[src/rtl/multicycle_alu.sv]
// multicycle_alu: single-cycle logic/shift/compare ops plus iterative shift-add multiply
// and restoring divide, with a valid/ready handshake on both the operation and the result.
module multicycle_alu #(
    parameter int WIDTH = 32,
    parameter int SHW   = $clog2(WIDTH)
) (
    input  logic             clk_i,
    input  logic             rst_i,
    input  logic             valid_i,
    output logic             ready_o,
    input  logic [WIDTH-1:0] data1_i,
    input  logic [WIDTH-1:0] data2_i,
    input  logic [3:0]       ALUCtrl_i,
    output logic             valid_o,
    input  logic             ready_i,
    output logic [WIDTH-1:0] data_o,
    output logic             Zero_o
);
    localparam int CW = $clog2(WIDTH);
    localparam logic [3:0] OP_MUL = 4'b0101, OP_MULHU = 4'b1011, OP_DIVU = 4'b1100, OP_REMU = 4'b1101;

    typedef enum logic [1:0] {IDLE, BUSY, DONE} state_t;
    state_t state_q, state_d;

    logic [CW-1:0]      cnt_q, cnt_d;
    logic [2*WIDTH-1:0] p_q, p_d, mul_next, div_next;
    logic [WIDTH-1:0]   b_q, b_d, data_q, data_d, alu_r;
    logic [3:0]         op_q, op_d;
    logic               zero_q, zero_d, zp_q, zp_d;
    logic               accept, is_mc, is_div, last, dge;
    logic [WIDTH:0]     msum, dtry, ddiff;
    logic [SHW-1:0]     sh;

    assign accept = valid_i && (state_q == IDLE);
    assign is_mc  = ALUCtrl_i inside {OP_MUL, OP_MULHU, OP_DIVU, OP_REMU};
    assign is_div = op_q inside {OP_DIVU, OP_REMU};
    assign last   = cnt_q == CW'(WIDTH - 1);
    assign sh     = data2_i[SHW-1:0];

    // p_q holds {accumulator, multiplier} for multiply and {remainder, quotient} for divide
    assign msum     = {1'b0, p_q[2*WIDTH-1:WIDTH]} + (p_q[0] ? {1'b0, b_q} : '0);
    assign mul_next = {msum, p_q[WIDTH-1:1]};
    assign dtry     = {p_q[2*WIDTH-1:WIDTH], p_q[WIDTH-1]};
    assign ddiff    = dtry - {1'b0, b_q};
    assign dge      = dtry >= {1'b0, b_q};
    assign div_next = {dge ? ddiff[WIDTH-1:0] : dtry[WIDTH-1:0], p_q[WIDTH-2:0], dge};

    always_comb begin
        case (ALUCtrl_i)
            4'b0000: alu_r = data1_i & data2_i;
            4'b0001: alu_r = data1_i ^ data2_i;
            4'b0010: alu_r = data1_i << sh;
            4'b0011: alu_r = data1_i + data2_i;
            4'b0100: alu_r = data1_i - data2_i;
            4'b0110: alu_r = data1_i | data2_i;
            4'b0111: alu_r = $signed(data1_i) >>> sh;
            4'b1000: alu_r = data1_i >> sh;
            4'b1001: alu_r = {{(WIDTH-1){1'b0}}, $signed(data1_i) < $signed(data2_i)};
            4'b1010: alu_r = {{(WIDTH-1){1'b0}}, data1_i < data2_i};
            default: alu_r = '0;
        endcase
    end

    always_ff @(posedge clk_i or negedge rst_i) begin
        if (!rst_i) state_q <= IDLE;
        else        state_q <= state_d;
    end

    always_comb begin
        state_d = state_q;
        case (state_q)
            IDLE:    state_d = accept ? (is_mc ? BUSY : DONE) : IDLE;
            BUSY:    state_d = last ? DONE : BUSY;
            DONE:    state_d = ready_i ? IDLE : DONE;
            default: state_d = IDLE;
        endcase
    end

    assign ready_o = state_q == IDLE;
    assign valid_o = state_q == DONE;
    assign data_o  = data_q;
    assign Zero_o  = zero_q;

    always_comb begin
        op_d   = op_q;
        b_d    = b_q;
        p_d    = p_q;
        cnt_d  = cnt_q;
        zp_d   = zp_q;
        data_d = data_q;
        zero_d = zero_q;
        if (accept) begin
            op_d  = ALUCtrl_i;
            b_d   = data2_i;
            p_d   = {{WIDTH{1'b0}}, data1_i};
            cnt_d = '0;
            zp_d  = data1_i == data2_i;
            if (!is_mc) begin
                data_d = alu_r;
                zero_d = data1_i == data2_i;
            end
        end else if (state_q == BUSY) begin
            p_d   = is_div ? div_next : mul_next;
            cnt_d = cnt_q + CW'(1);
            if (last) begin
                data_d = (op_q == OP_MUL || op_q == OP_DIVU) ? p_d[WIDTH-1:0] : p_d[2*WIDTH-1:WIDTH];
                zero_d = zp_q;
            end
        end
    end

    always_ff @(posedge clk_i or negedge rst_i) begin
        if (!rst_i) begin
            op_q   <= '0;
            b_q    <= '0;
            p_q    <= '0;
            cnt_q  <= '0;
            zp_q   <= 1'b0;
            data_q <= '0;
            zero_q <= 1'b0;
        end else begin
            op_q   <= op_d;
            b_q    <= b_d;
            p_q    <= p_d;
            cnt_q  <= cnt_d;
            zp_q   <= zp_d;
            data_q <= data_d;
            zero_q <= zero_d;
        end
    end
endmodule

[config.mk]
export PLATFORM = ihp-sg13g2
export DESIGN_NAME = multicycle_alu
export DESIGN_NICKNAME = d
export VERILOG_FILES = /design/src/rtl/multicycle_alu.sv
export SDC_FILE = /design/constraint.sdc
export NUM_CORES = 1
export LEC_CHECK = 0
export BUFFER_PORTS_ARGS = -buffer_cell sg13g2_buf_4
export CORE_AREA = 24 24 275 278
export DETAILED_ROUTE_END_ITERATION = 16
export DIE_AREA = 0 0 299 302
export PLACE_DENSITY_LB_ADDON = 0.08
export SLEW_MARGIN = 20
export SYNTH_ARGS = -nofsm -noshare
export SYNTH_HDL_FRONTEND = slang
export SYNTH_SLANG_ARGS = --single-unit
[constraint.sdc]
create_clock -name clk_i -period 4 [get_ports clk_i]
set_clock_uncertainty 0.15 [all_clocks]
set_input_delay 0.8 -clock clk_i [delete_from_list [all_inputs] [get_ports clk_i]]
set_output_delay 0.8 -clock clk_i [all_outputs]
set_load 0.05 [all_outputs]
-- After elaboration in Yosys (flattened, before gate mapping)
Cells that the tools add are included.
- add/sub/neg operators: 5
- order comparisons: 3
- equal/unequal tests: 21
- shift-type cells: 3
- mux-type cells: 22
- bitwise operators: 3
- reductions and logical operators: 9
- operators by type and width (kind ; number):
    $pmux 32 s10 ; 1
    $mux 32 ; 7
    $mux 64 ; 3
    $lt 32x32->1 ; 2
    $sub 32x32->32 ; 2
    $add 32x32->33 ; 1
    $ge 33x32->1 ; 1
    $add 32x32->32 ; 1
    $and 32x32->32 ; 1
    $eq 32x32->1 ; 1
    $eq 4x4->1 const B ; 8
    $or 32x32->32 ; 1
    $shl 32x5->32 ; 1
    $shr 32x5->32 ; 1
    $sshr 32x5->32 ; 1
    $xor 32x32->32 ; 1
    $eq 4x3->1 const B ; 5
    $mux 5 ; 2
    $eq 4x2->1 const B ; 2
    $mux 2 ; 4
    $pmux 2 s3 ; 1
    $reduce_bool 2->1 ; 3
    $add 5x1->5 const B ; 1
    $eq 5x5->1 const B ; 1
    11 further kinds ; 14
- bits in registers: 141
- bits of input ports: 72
- output and inout port bits: 35
- logic and storage cells: 74

-- Longest topological paths before layout
Gate-level depths: netlist of run 1.
- depth after elaboration: 7
- mapped depth: 20
- mapped depth without buffers: 13

-- Worst setup path before layout of run 1
No wires, ideal clock.
- kind: in2reg
- start: input data1_i[0]
- end: register data_q[26], in the netlist data_o[26]
- library setup time: 0.122 ns
- data arrival time: 2.702 ns
- data required time: 3.728 ns
- setup slack: 1.026 ns
- cell stages on the path: 20
- path buffers: 7
- path through: buf_8 > nand2b_1 > buf_2 > a221oi_1 > a22oi_1 > buf_1 > a21o_1 > buf_2 > a221oi_1 > a21oi_2 > a21o_1 > buf_4 > o21ai_1 > buf_1 > and2_1 > buf_1 > o21ai_1 > a21o_1 > a221oi_1 > nor3_1
- longest elaborated chain between the ends: 4
- elaborated cells between the ends (all ways): 8
- classes of those cells: 2 x add/sub; 3 x shift; 3 x mux
- RTL lines (element ; RTL line ; text):
    start: declaration ; 11 ; input logic [WIDTH-1:0] data1_i,
    $sub 32x32->32, or another cell as far along ; 54 ; 4'b0100: alu_r = data1_i - data2_i;
    $pmux 32 s10 (*) ; 49 ; case (ALUCtrl_i)
    $mux 32 (*) ; 98 ; if (!is_mc) begin
    $mux 32 (*) ; 92 ; if (accept) begin
    end signal: assignment ; 127 ; data_q <= data_d;
    end: declaration ; 27 ; logic [WIDTH-1:0] b_q, b_d, data_q, data_d, alu_r;
Mark *: on every way between the ends. The rest lies on a longest branch, timed or not. The select of a mux whose other input is x is not followed.
A chain may end at the register's enable or synchronous reset.

-- Final worst setup path of run 1
- start: register p_q[46]
- end: register data_q[12], in the netlist data_o[12]
- longest elaborated chain between the ends: 7
- RTL lines (element ; RTL line ; text):
    start: declaration ; 26 ; logic [2*WIDTH-1:0] p_q, p_d, mul_next, div_next;
    start signal: assignment ; 124 ; p_q <= p_d;
    $ge 33x32->1 ; 45 ; assign dge = dtry >= {1'b0, b_q};
    $mux 32 ; 46 ; assign div_next = {dge ? ddiff[WIDTH-1:0] : dtry[WIDTH-1:0], p_q[WIDTH-2:0], dge};
    $mux 64 ; 103 ; p_d = is_div ? div_next : mul_next;
    $mux 32 ; 106 ; data_d = (op_q == OP_MUL || op_q == OP_DIVU) ? p_d[WIDTH-1:0] : p_d[2*WIDTH-1:WIDTH];
    $mux 32 ; 105 ; if (last) begin
    $mux 32 ; 102 ; end else if (state_q == BUSY) begin
    $mux 32 ; 92 ;
Every way passes these cells. The select of a mux whose other input is x is not followed.

==> summary.md, run 1 <==
| Metric | Value |
|---|---|
| Worst-skew pair later-pin latency | 370 ps |
| Cell internal pwr | 5.88 mW |
| Sw frac | 0.422 |
| Fin cells | 3301 |
| Setup TNS | 0 ps |
| Starting Density | 0.588 |
| CTS max path bufs | 3 |
| Row count | 66 |
| IO Port Bufs | 106 |
| CP max FO | 8 |
| Final Slew Violations | 0 |
| GRT Residual Overflow | 0 |
| Count of cell types in the netlist | 40 |
| CP arrival | 3320 ps |
| Post-Syn Nets | 3268 |
| Average cell area after synthesis | 11.5 sq um |
| Share of the synthesized area in the top cell type | 0.188 |
| Clock transition at the registers of the reported paths | 30 ps |
| H-tree depth | 5 |
| Placed cells | 3239 |
| FMAX | 0.310 GHz |
| Max-fanout violation count | 1 |
| Crit. End Element | flip-flop |
| Number of vias per cell | 7.42 |
| Post-CTS Setup Repair Bufs | 0 |
| Final net count | 3362 |
| First-pass GRT wire length | 161000 um |
| TritonCTS Sinks | 141 |
| DR WL/cell | 32.7 um |
| Total GRT Usage | 0.153 |
| Commonest non-fill, non-tap cell in the layout | o21ai_1 |
| Die H | 302 um |
| Maximum VDD drop | 27.8 mV |
| Fraction of layout cells with a size suffix above 1 | 0.0560 |
| PwrDens | 263 nW/um^2 |
| Synth Warn # | 1 |
| Vias | 24500 |
| Crit share post-route | 0.807 |
| Synthesized flop and latch total | 141 |
| Pwr Total | 10.2 mW |
| Initial antenna violation count | 0 |
| Register area share after synthesis | 0.188 |
| # resized after CTS | 0 |
| Iter 0 DRT Violations | 2306 |
| Clock Root Buffer | buf_8 |
| Final Setup Violations | 0 |
| Hold_buf cts | 0 |
| Largest net degree at the start of global routing | 17 |
| Hold Fails Final Rpt | 0 |
| Placer Congestion | 0.646 |
| ANT cells | 0 |
| DIE AREA | 90300 sq um |
| Switching power | 4.29 mW |
| Synth Cell Area | 36800 sq um |
| DIE WIDTH | 299 um |
| Core footprint | 62500 sq um |
| Worst Hold Class | reg -> reg |
| Min Clock Period, post-route | 3230 ps |
| Worst setup SP type | flip-flop |
| Post-Syn Instances | 3196 |
| RSZ-0062 raised after global routing | false |
| Post-Route WL | 108000 um |
| Num CTS Buffers | 49 |
| Top cells by area, synth | dfrbpq_1 19%, o21ai_1 9.3%, a21oi_1 6.9%, mux2_1 6.7%, nand2_1 6.5% |
| Commonest cells after routing, fill and taps aside | 378 x o21ai_1, 331 x buf_1, 330 x nand2_1 |
| Outcome | finished, violations left |
| DRC | 0 |
| HPWL Detailed | 89800 um |
| Type of the worst setup path | reg -> reg |
| Synth area leader | dfrbpq_1 |
| Post-route antenna net violation count | 0 |
| Ports | 107 |
| Comb pwr share | 0.516 |
| Failing checks | fanout limit |
| Clock power share | 0.169 |
| TritonCTS clock tree | built |
| Critical Path RT | 4090 ps |
| Synth-to-Final Area Change | 4.99% |
| Number of global-route vias before repair | 22800 |
| Drt first pass iters | 5 |
| Worst Tran Pin Value | 541 ps |
| Sequential share of power | 0.315 |
| Static leakage | 1670 nW |
| Max Cap Violations | 0 |
| Worst hold slack | 139 ps |
| TAP cells | 0 |
| Slew headroom | 0.784 |
## per-stage QoR
stage / cell area, sq um / utilization / worst slack (ps)
after CTS: 38600 / 0.618 / 766
after global routing: 38600 / 0.618 / 444
final: 38600 / 0.618 / 772
after global placement: 37000 / 0.593 / 658
after detailed placement: 37000 / 0.593 / 564
after floorplan: 36800 / - / 1030
## worst max-delay path, stage by stage (launching register included)
cell and delay, ps:
dfrbpq_1 220, buf_1 160, inv_2 100, nor2_1 60, a221oi_1 240, nor4_1 100
nor3_1 360, nand3_1 270, a221oi_1 240, o21ai_1 140, buf_1 190, buf_1 200
nand3_1 80, xnor2_1 70, o21ai_1 210, a21oi_1 190, o21ai_1 110
## registers in the layout (all words and copies together), names as in the netlist
register,cells
Zero_o,1
b_q,32
cnt_q,5
data_o,32
op_q,4
p_q,64
state_q,2
zp_q,1
## path summary, 6_finish.rpt
kind / startpoint / endpoint / slack [ps] / cells after the start
min reg2reg: data_o[6] / data_o[6] / 140 / 2
max: p_q[46] / data_o[12] / 770 / 16
max reg2reg: p_q[46] / data_o[12] / 770 / 16
min: data_o[6] / data_o[6] / 140 / 2
min in group asynchronous: rst_i / p_q[55] / 510 / 1
max in group asynchronous: rst_i / b_q[10] / 2250 / 5
## power groups by stage
stage,clock network (mW),registers (mW),logic (mW)
after floorplan,0,3.12,3.98
after global placement,0,3.19,5.02
after detailed placement,0,3.20,5.11
after CTS,1.71,3.19,5.15
after global routing,1.79,3.25,5.71
final,1.72,3.20,5.25
## layout make-up
cell class | instances | area, sq um
flip-flops and latches | 141 | 6910
inverters | 119 | 659
multi-input cells | 2536 | 25500
repair buffers | 443 | 4000
clock inverters | 13 | 70.8
fillers | 3569 | 23900
clock buffers | 49 | 1500
## per-layer routing
| metal | wire [um] | up-vias | GRT usage |
|---|---|---|---|
| Metal1 | - | 11300 | - |
| Metal2 | 48900 | 11500 | 0.375 |
| Metal3 | 46400 | 1606 | 0.233 |
| Metal4 | 12400 | 49 | 0.0201 |
| Metal5 | 367 | - | 0.000342 |
## cell usage after synthesis
master,number
a21oi_1,280
dlygate4sd1_1,1
nor2_2,1
xnor2_1,108
nand2b_2,2
or2_1,28
or3_1,19
nand3_1,124
buf_1,254
mux2_1,135
buf_2,80
mux4_1,3
a21oi_2,7
nor4_1,36
buf_8,16
nand3b_1,16
a22oi_1,109
nor2_1,329
nor2b_1,70
nor3_1,84
xor2_1,43
nor3_2,4
nor4_2,1
nand2_2,2
buf_4,47
nand4_1,31
buf_16,2
and4_1,11
and3_1,25
a21o_1,72
nand2b_1,84
inv_1,113
a21o_2,1
or4_1,9
a221oi_1,97
and2_1,97
o21ai_1,378
dfrbpq_1,141
inv_2,6
nand2_1,330
## kinds of logic (layout without fill, tap and decap cells)
kind of cell,Yosys count,count (layout),synth area share
AOI/OAI and AO/OA,944,944,0.261
xor gates and xnor gates,151,151,0.0596
buffers and inverters,519,624,0.119
DFF,141,141,0.188
muxes,138,138,0.0697
and+or+nand+nor,1303,1303,0.303
(Power assumes the default switching activity.)
==> inputs of run 2 (changes only) <==
ABC_AREA = 1   (was default)
CORE_AREA = 24 24 257 260   (was 24 24 275 278)
DIE_AREA = 0 0 281 284   (was 0 0 299 302)
clock period = 3 ns   (was 4 ns; I/O delays follow)
==> summary.md, run 2 <==
| Metric | Value |
|---|---|
| Hold_sp | p_q[54] |
| Final Slew Violations | 0 (unchanged) |
| Synth area leader | dfrbpq_1 |
| Cell depth of the worst flop-to-flop path | 42 (+26) |
| DIE WIDTH | 281 um (-6.0%) |
| Average cell area after synthesis | 10.9 sq um (-5.1%) |
| Commonest non-fill, non-tap cell in the layout | buf_1 |
| Reg-to-reg setup timing slack | -820 ps (-1590 ps) |
| Pre-CTS WS | -596 ps (-1160 ps) |
| Count of cell types in the netlist | 36 (-10%) |
| Initial antenna violation count | 0 (unchanged) |
| Post-Route WL | 99700 um (-7.7%) |
| Register area share after synthesis | 0.218 (+0.0302) |
| HPWL Detailed | 79300 um (-12%) |
| Reg with most FFs | p_q |
| Number of global-route vias before repair | 21300 (-6.5%) |
| TAP cells | 0 (unchanged) |
| Post-Syn Nets | 2972 (-9.1%) |
| PwrDens | 358 nW/um^2 (+36%) |
| Clock transition at the registers of the reported paths | 30 ps (about the same) |
| Cell mode on critical path | nand2_2 |
| Top FF cell, synth | dfrbpq_1 |
| Slowest-stage cell, CP | dfrbpq_2 |
| Crit Reg-Reg Endpoint | data_o[30] |
| Setup ws final | -818 ps (-1590 ps) |
| TritonCTS Sinks | 141 (unchanged) |
| Post-route antenna net violation count | 0 (unchanged) |
| CP max stage delay | 200 ps (-160 ps) |
| Num CTS Buffers | 49 (unchanged) |
| FMAX | 0.262 GHz (-15%) |
| CP arrival | 3920 ps (+600 ps) |
| Hold_buf cts | 0 (unchanged) |
| Placer Congestion | 0.688 (+6.5%) |
| Min Clock Period, post-route | 3820 ps (+591 ps) |
| Placement Cell Area | 35200 sq um (-5.0%) |
| Outcome | finished, violations left |
| Vias | 23400 (-4.5%) |
| Starting Density | 0.590 (+0.00175) |
| DRC | 0 (unchanged) |
| Synth Cell Area | 31700 sq um (-14%) |
| Worst Tran Pin Value | 484 ps (-56.5 ps) |
| Largest net degree at the start of global routing | 17 (unchanged) |
| Iter 0 DRT Violations | 2353 (+2.0%) |
| Crit. End Element | flip-flop |
| Number of vias per cell | 6.39 (-14%) |
| Worst-case hold path end point | p_q[54] |
| Crit share post-route | 1.27 (+0.466) |
| Most common cell in the netlist | nand2_1 |
| Maximum VDD drop | 15.3 mV (-45%) |
| CTS max path bufs | 3 (unchanged) |
| Total GRT Usage | 0.156 (+0.00299) |
| Fraction of layout cells with a size suffix above 1 | 0.145 (+0.0890) |
| Synthesized flop and latch total | 141 (unchanged) |
| Clock Root Buffer | buf_8 |
| Max FFs per register | 64 (unchanged) |
| GRT Residual Overflow | 0 (unchanged) |
| Failing checks | fanout limit, setup timing |
| Final Setup Violations | 65 (+65) |
| Ports | 107 (unchanged) |
| Core footprint | 53700 sq um (-14%) |
| Row count | 61 (-7.6%) |
| Slew headroom | 0.807 (+0.0225) |
| Hold Fails Final Rpt | 0 (unchanged) |
| RSZ-0062 raised after global routing | true |
| Util after Layout | 0.726 (+0.108) |
| IO Port Bufs | 106 (unchanged) |
| Type of the worst setup path | reg -> reg |
| DIE AREA | 79800 sq um (-12%) |
| Share of the synthesized area in the top cell type | 0.218 (+0.0302) |
| ANT cells | 0 (unchanged) |
| Reg2reg start | b_q[2] |
| Worst setup SP type | flip-flop |
| Post-synth top cells | 519 x nand2_1, 321 x o21ai_1, 301 x inv_1, 286 x nor2_1, 262 x a21oi_1 |
| TritonCTS clock tree | built |
| Max-fanout violation count | 1 (unchanged) |
| WHS Path Cells | 2 (unchanged) |
| Critical Path RT | 3110 ps (-980 ps) |
| H-tree depth | 5 (unchanged) |
| CP max FO | 3 (-5) |
| Final net count | 3722 (+11%) |
| Synth Warn # | 1 (unchanged) |
| First-pass GRT wire length | 147000 um (-9.1%) |
| Static leakage | 1170 nW (-30%) |
| Post-Syn Instances | 2900 (-9.3%) |
| Max Cap Violations | 0 (unchanged) |
| Commonest cells after routing, fill and taps aside | 733 x buf_1, 450 x nand2_1, 321 x o21ai_1 |
| Finished Cell Area | 39000 sq um (+0.87%) |
| DR WL/cell | 27.2 um (-17%) |
| Setup TNS | -36390 ps (-36390 ps) |
| Synth-to-Final Area Change | 23.0% |
| Worst Hold Class | reg -> reg |
| Top cells by area, synth | dfrbpq_1 22%, nand2_1 12%, o21ai_1 9.2%, a21oi_1 7.5%, nor2_1 6.6% |
| Worst-skew pair later-pin latency | 380 ps (about the same) |
| Drt first pass iters | 5 (unchanged) |
| Die H | 284 um (-6.0%) |
[run 2: changes by cell type after synthesis, moves of 62 or more]
cell      change
inv_1       +188
a21o_1       -62
nand2_2     +158
buf_1       -126
buf_2        -71
nand2_1     +189
and2_1       -79
xnor2_1      -68
mux2_1      -100
a221oi_1     -65
[run 2: repair_timing]
item | CTS | global route
endpoints found under the setup margin | 65 | 65
pin swaps | 30 | 44
setup buffers | 156 | 80
gates resized for setup | 32 | 91
[run 2: final cells by class]
class	count	area [sq um]
sequential	141	6910
clock buffer	49	1500
timing repair buffer	908	8050
clock inverter	13	70.8
fill	2721	14700
inverter	327	1880
multi-input combinational	2223	20500
[run 2: through the flow]
stage | total power, mW | std cells | hold WS, ps
after floorplan | 8.58 | 2900 | 116
after CTS | 13.3 | 3620 | 139
after global placement | 10.3 | 3404 | 128
after global routing | 14.7 | 3661 | 151
final | 13.9 | 3661 | 140
after detailed placement | 10.5 | 3404 | 131
[run 2: worst max-delay path by stage]
| stage | from | to | slack (ps) | cells past startpoint |
|---|---|---|---|---|
| 3_5_place_dp | data2_i[1] | data_o[0] | -600 | 37 |
| 2_1_floorplan | data1_i[1] | data_o[27] | -340 | 42 |
| 4_1_cts | b_q[1] | data_o[18] | -480 | 44 |
| 6_report | b_q[2] | data_o[30] | -820 | 42 |
| 5_1_grt | p_q[34] | data_o[30] | -1100 | 43 |
| 3_3_place_gp | data2_i[1] | data_o[27] | -480 | 42 |
[run 2: kinds of logic after synthesis]
family,Yosys count,synth area share
XOR/XNOR,49,0.0225
multiplexers,35,0.0200
AND/OR/NAND/NOR,1430,0.379
flip-flops,141,0.218
buffers and inverters,536,0.144
AO/OA/AOI/OAI,709,0.216
[run 2: critical path: cells and delay by family, from the launching register on]
kind / cells / cell delay (ps)
buf+inv: 4 / 330
flops: 1 / 200
compound gates: 1 / 150
simple gates: 37 / 2860
[run 2: report_power, final]
part	switching [mW]	internal, mW
Clock	0.725	1.59
Sequential	0.409	3.66
Combinational	4.59	2.95
Total	5.72	8.21
[run 2: layer usage]
| layer | global-route usage | up-vias | wire length [um] |
|---|---|---|---|
| Metal3 | 0.229 | 1667 | 41100 |
| Metal4 | 0.0322 | 49 | 12700 |
| Metal1 | - | 11100 | - |
| Metal5 | 0 | - | 223 |
| Metal2 | 0.381 | 10600 | 45700 |
==> inputs of run 3 (changes only) <==
PLACE_DENSITY = 0.81   (was default)
PLACE_DENSITY_LB_ADDON = default   (was 0.08)
==> summary.md, run 3 (synthesis results as in run 2) <==
| Metric | Value |
|---|---|
| Outcome | finished, violations left |
| Failing checks | fanout limit, setup timing |
| Fraction of layout cells with a size suffix above 1 | 0.143 (-0.00192) |
| Starting Density | 0.590 (unchanged) |
| FMAX | 0.253 GHz (-3.2%) |
| CP arrival | 4020 ps (+100 ps) |
| Maximum VDD drop | 8.44 mV (-45%) |
| GRT Residual Overflow | 0 (unchanged) |
| Max Cap Violations | 0 (unchanged) |
| TritonCTS clock tree | built |
| DIE AREA | 79800 sq um (unchanged) |
| Worst Hold Class | reg -> reg |
| Crit path buf inv count | 7 (+3) |
| Sw frac | 0.426 (+0.0152) |
| TAP cells | 0 (unchanged) |
| Number of global-route vias before repair | 22700 (+6.6%) |
| H-tree depth | 5 (unchanged) |
| Worst Tran Pin Value | 423 ps (-60.9 ps) |
| Worst setup SP type | flip-flop |
| PwrDens | 374 nW/um^2 (+4.7%) |
| Row count | 61 (unchanged) |
| Slowest-stage cell, CP | dfrbpq_2 |
| Synth-to-Final Area Change | 23.4% |
| Critical Path RT | 3080 ps (-30 ps) |
| Hold Fails Final Rpt | 0 (unchanged) |
| Iter 0 DRT Violations | 3169 (+35%) |
| First-pass GRT wire length | 157000 um (+6.7%) |
| Largest net degree at the start of global routing | 17 (unchanged) |
| Reg-to-reg setup timing slack | -950 ps (-130 ps) |
| Switching power | 6.23 mW (+8.9%) |
| Initial antenna violation count | 0 (unchanged) |
| Cell internal pwr | 8.40 mW (+2.3%) |
| Final Slew Violations | 0 (unchanged) |
| Clock power share | 0.162 (-0.004) |
| Setup ws final | -946 ps (-128 ps) |
| CP max FO | 7 (+4) |
| Hold_buf cts | 0 (unchanged) |
| Min Clock Period, post-route | 3950 ps (+128 ps) |
| Final Setup Violations | 65 (unchanged) |
| Crit. End Element | flip-flop |
| Comb pwr share | 0.556 (+0.015) |
| # fillers | 2477 (-9.0%) |
| Placement Cell Area | 35100 sq um (about the same) |
| RSZ-0062 raised after global routing | true |
| Static leakage | 1210 nW (+3.6%) |
| Pwr Total | 14.6 mW (+5.0%) |
| Post-Route WL | 106000 um (+6.5%) |
| Clock Root Buffer | buf_8 |
| Commonest cells after routing, fill and taps aside | 777 x buf_1, 444 x nand2_1, 321 x o21ai_1 |
| IO Port Bufs | 106 (unchanged) |
| Type of the worst setup path | reg -> reg |
| Setup TNS | -53800 ps (-17410 ps) |
| Ports | 107 (unchanged) |
| TritonCTS Sinks | 141 (unchanged) |
| Total GRT Usage | 0.165 (+0.00951) |
| CTS max path bufs | 3 (unchanged) |
| CP max stage delay | 180 ps (-20 ps) |
| DIE WIDTH | 281 um (unchanged) |
| Drt first pass iters | 5 (unchanged) |
| DRC | 0 (unchanged) |
| Max FFs per register | 64 (unchanged) |
| Sequential share of power | 0.282 (-0.010) |
| Number of vias per cell | 6.78 (+6.0%) |
| HPWL Detailed | 77400 um (-2.5%) |
| Worst hold slack | 136 ps (-4.35 ps) |
| Cell mode on critical path | nand2_2 |
| Final net count | 3764 (+1.1%) |
| Die H | 284 um (unchanged) |
| ANT cells | 0 (unchanged) |
| Core footprint | 53700 sq um (unchanged) |
| Placer Congestion | 0.679 (-1.2%) |
| Max-fanout violation count | 1 (unchanged) |
| Critical path's top delay family | simple AND/OR/NAND/NOR gates |
| DR WL/cell | 28.7 um (+5.3%) |
| Commonest non-fill, non-tap cell in the layout | buf_1 |
| Reg with most FFs | p_q |
| Worst-skew pair later-pin latency | 380 ps (about the same) |
| Vias | 25100 (+7.2%) |
| Finished Cell Area | 39100 sq um (+0.33%) |
| Crit share post-route | 1.32 (+0.0425) |
| Post-route antenna net violation count | 0 (unchanged) |
| Num CTS Buffers | 49 (unchanged) |
| Slew headroom | 0.831 (+0.0243) |
| Clock transition at the registers of the reported paths | 30 ps (about the same) |
## run 3: stage by stage
| stage | setup WS (ps) | std cells | util |
|---|---|---|---|
| 2_1_floorplan | -338 | 2900 | - |
| 3_3_place_gp | -485 | 3397 | 0.655 |
| 3_5_place_dp | -617 | 3397 | 0.655 |
| 4_1_cts | -454 | 3699 | 0.721 |
| 5_1_grt | -1120 | 3703 | 0.728 |
| 6_report | -946 | 3703 | 0.728 |
## run 3: worst paths after layout
check | to | depth (start not counted) | start
max | p_q[57] | 45 | b_q[1]
min | op_q[2] | 2 | op_q[2]
max reg2reg | p_q[57] | 45 | b_q[1]
min reg2reg | op_q[2] | 2 | op_q[2]
max in group asynchronous | b_q[20] | 4 | rst_i
min in group asynchronous | b_q[12] | 2 | rst_i
## run 3: power groups by stage
stage | combinational (mW) | clock (mW) | sequential, mW
floorplan | 4.38 | 0 | 4.20
global placement | 6.12 | 0 | 4.06
detailed placement | 6.35 | 0 | 4.08
CTS | 7.33 | 2.31 | 4.07
global route | 8.71 | 2.44 | 4.16
finish | 8.14 | 2.36 | 4.13
## run 3: area by class of cell
type                            count  area, sq um  area share
Clock buffer                       49         1500      0.0385
Clock inverter                     13         70.8     0.00181
Inverter                          327         1880      0.0481
Multi-Input combinational cell   2223        20500       0.525
Sequential cell                   141         6910       0.177
Timing Repair Buffer              950         8180       0.209
## run 3: what timing repair did
action                                  in CTS  in global routing
endpoints found under the setup margin      65                 65
pin swaps                                   34                 37
resized for setup                           47                 65
setup buffers                              245                 37
## run 3: worst reg2reg max path: cells and delay by family (launching register included)
kind,cells,stage delay (ps)
and+or+nand+nor,36,2570
buffers and inverters,7,630
AOI/OAI and AO/OA,2,270
DFF,1,180
## run 3: routing by layer
metal | vias up | global-route usage | wire (um)
Metal5 | - | 0.000213 | 923
Metal4 | 138 | 0.0486 | 20000
Metal3 | 2572 | 0.233 | 41200
Metal2 | 11200 | 0.402 | 44100
Metal1 | 11200 | - | -
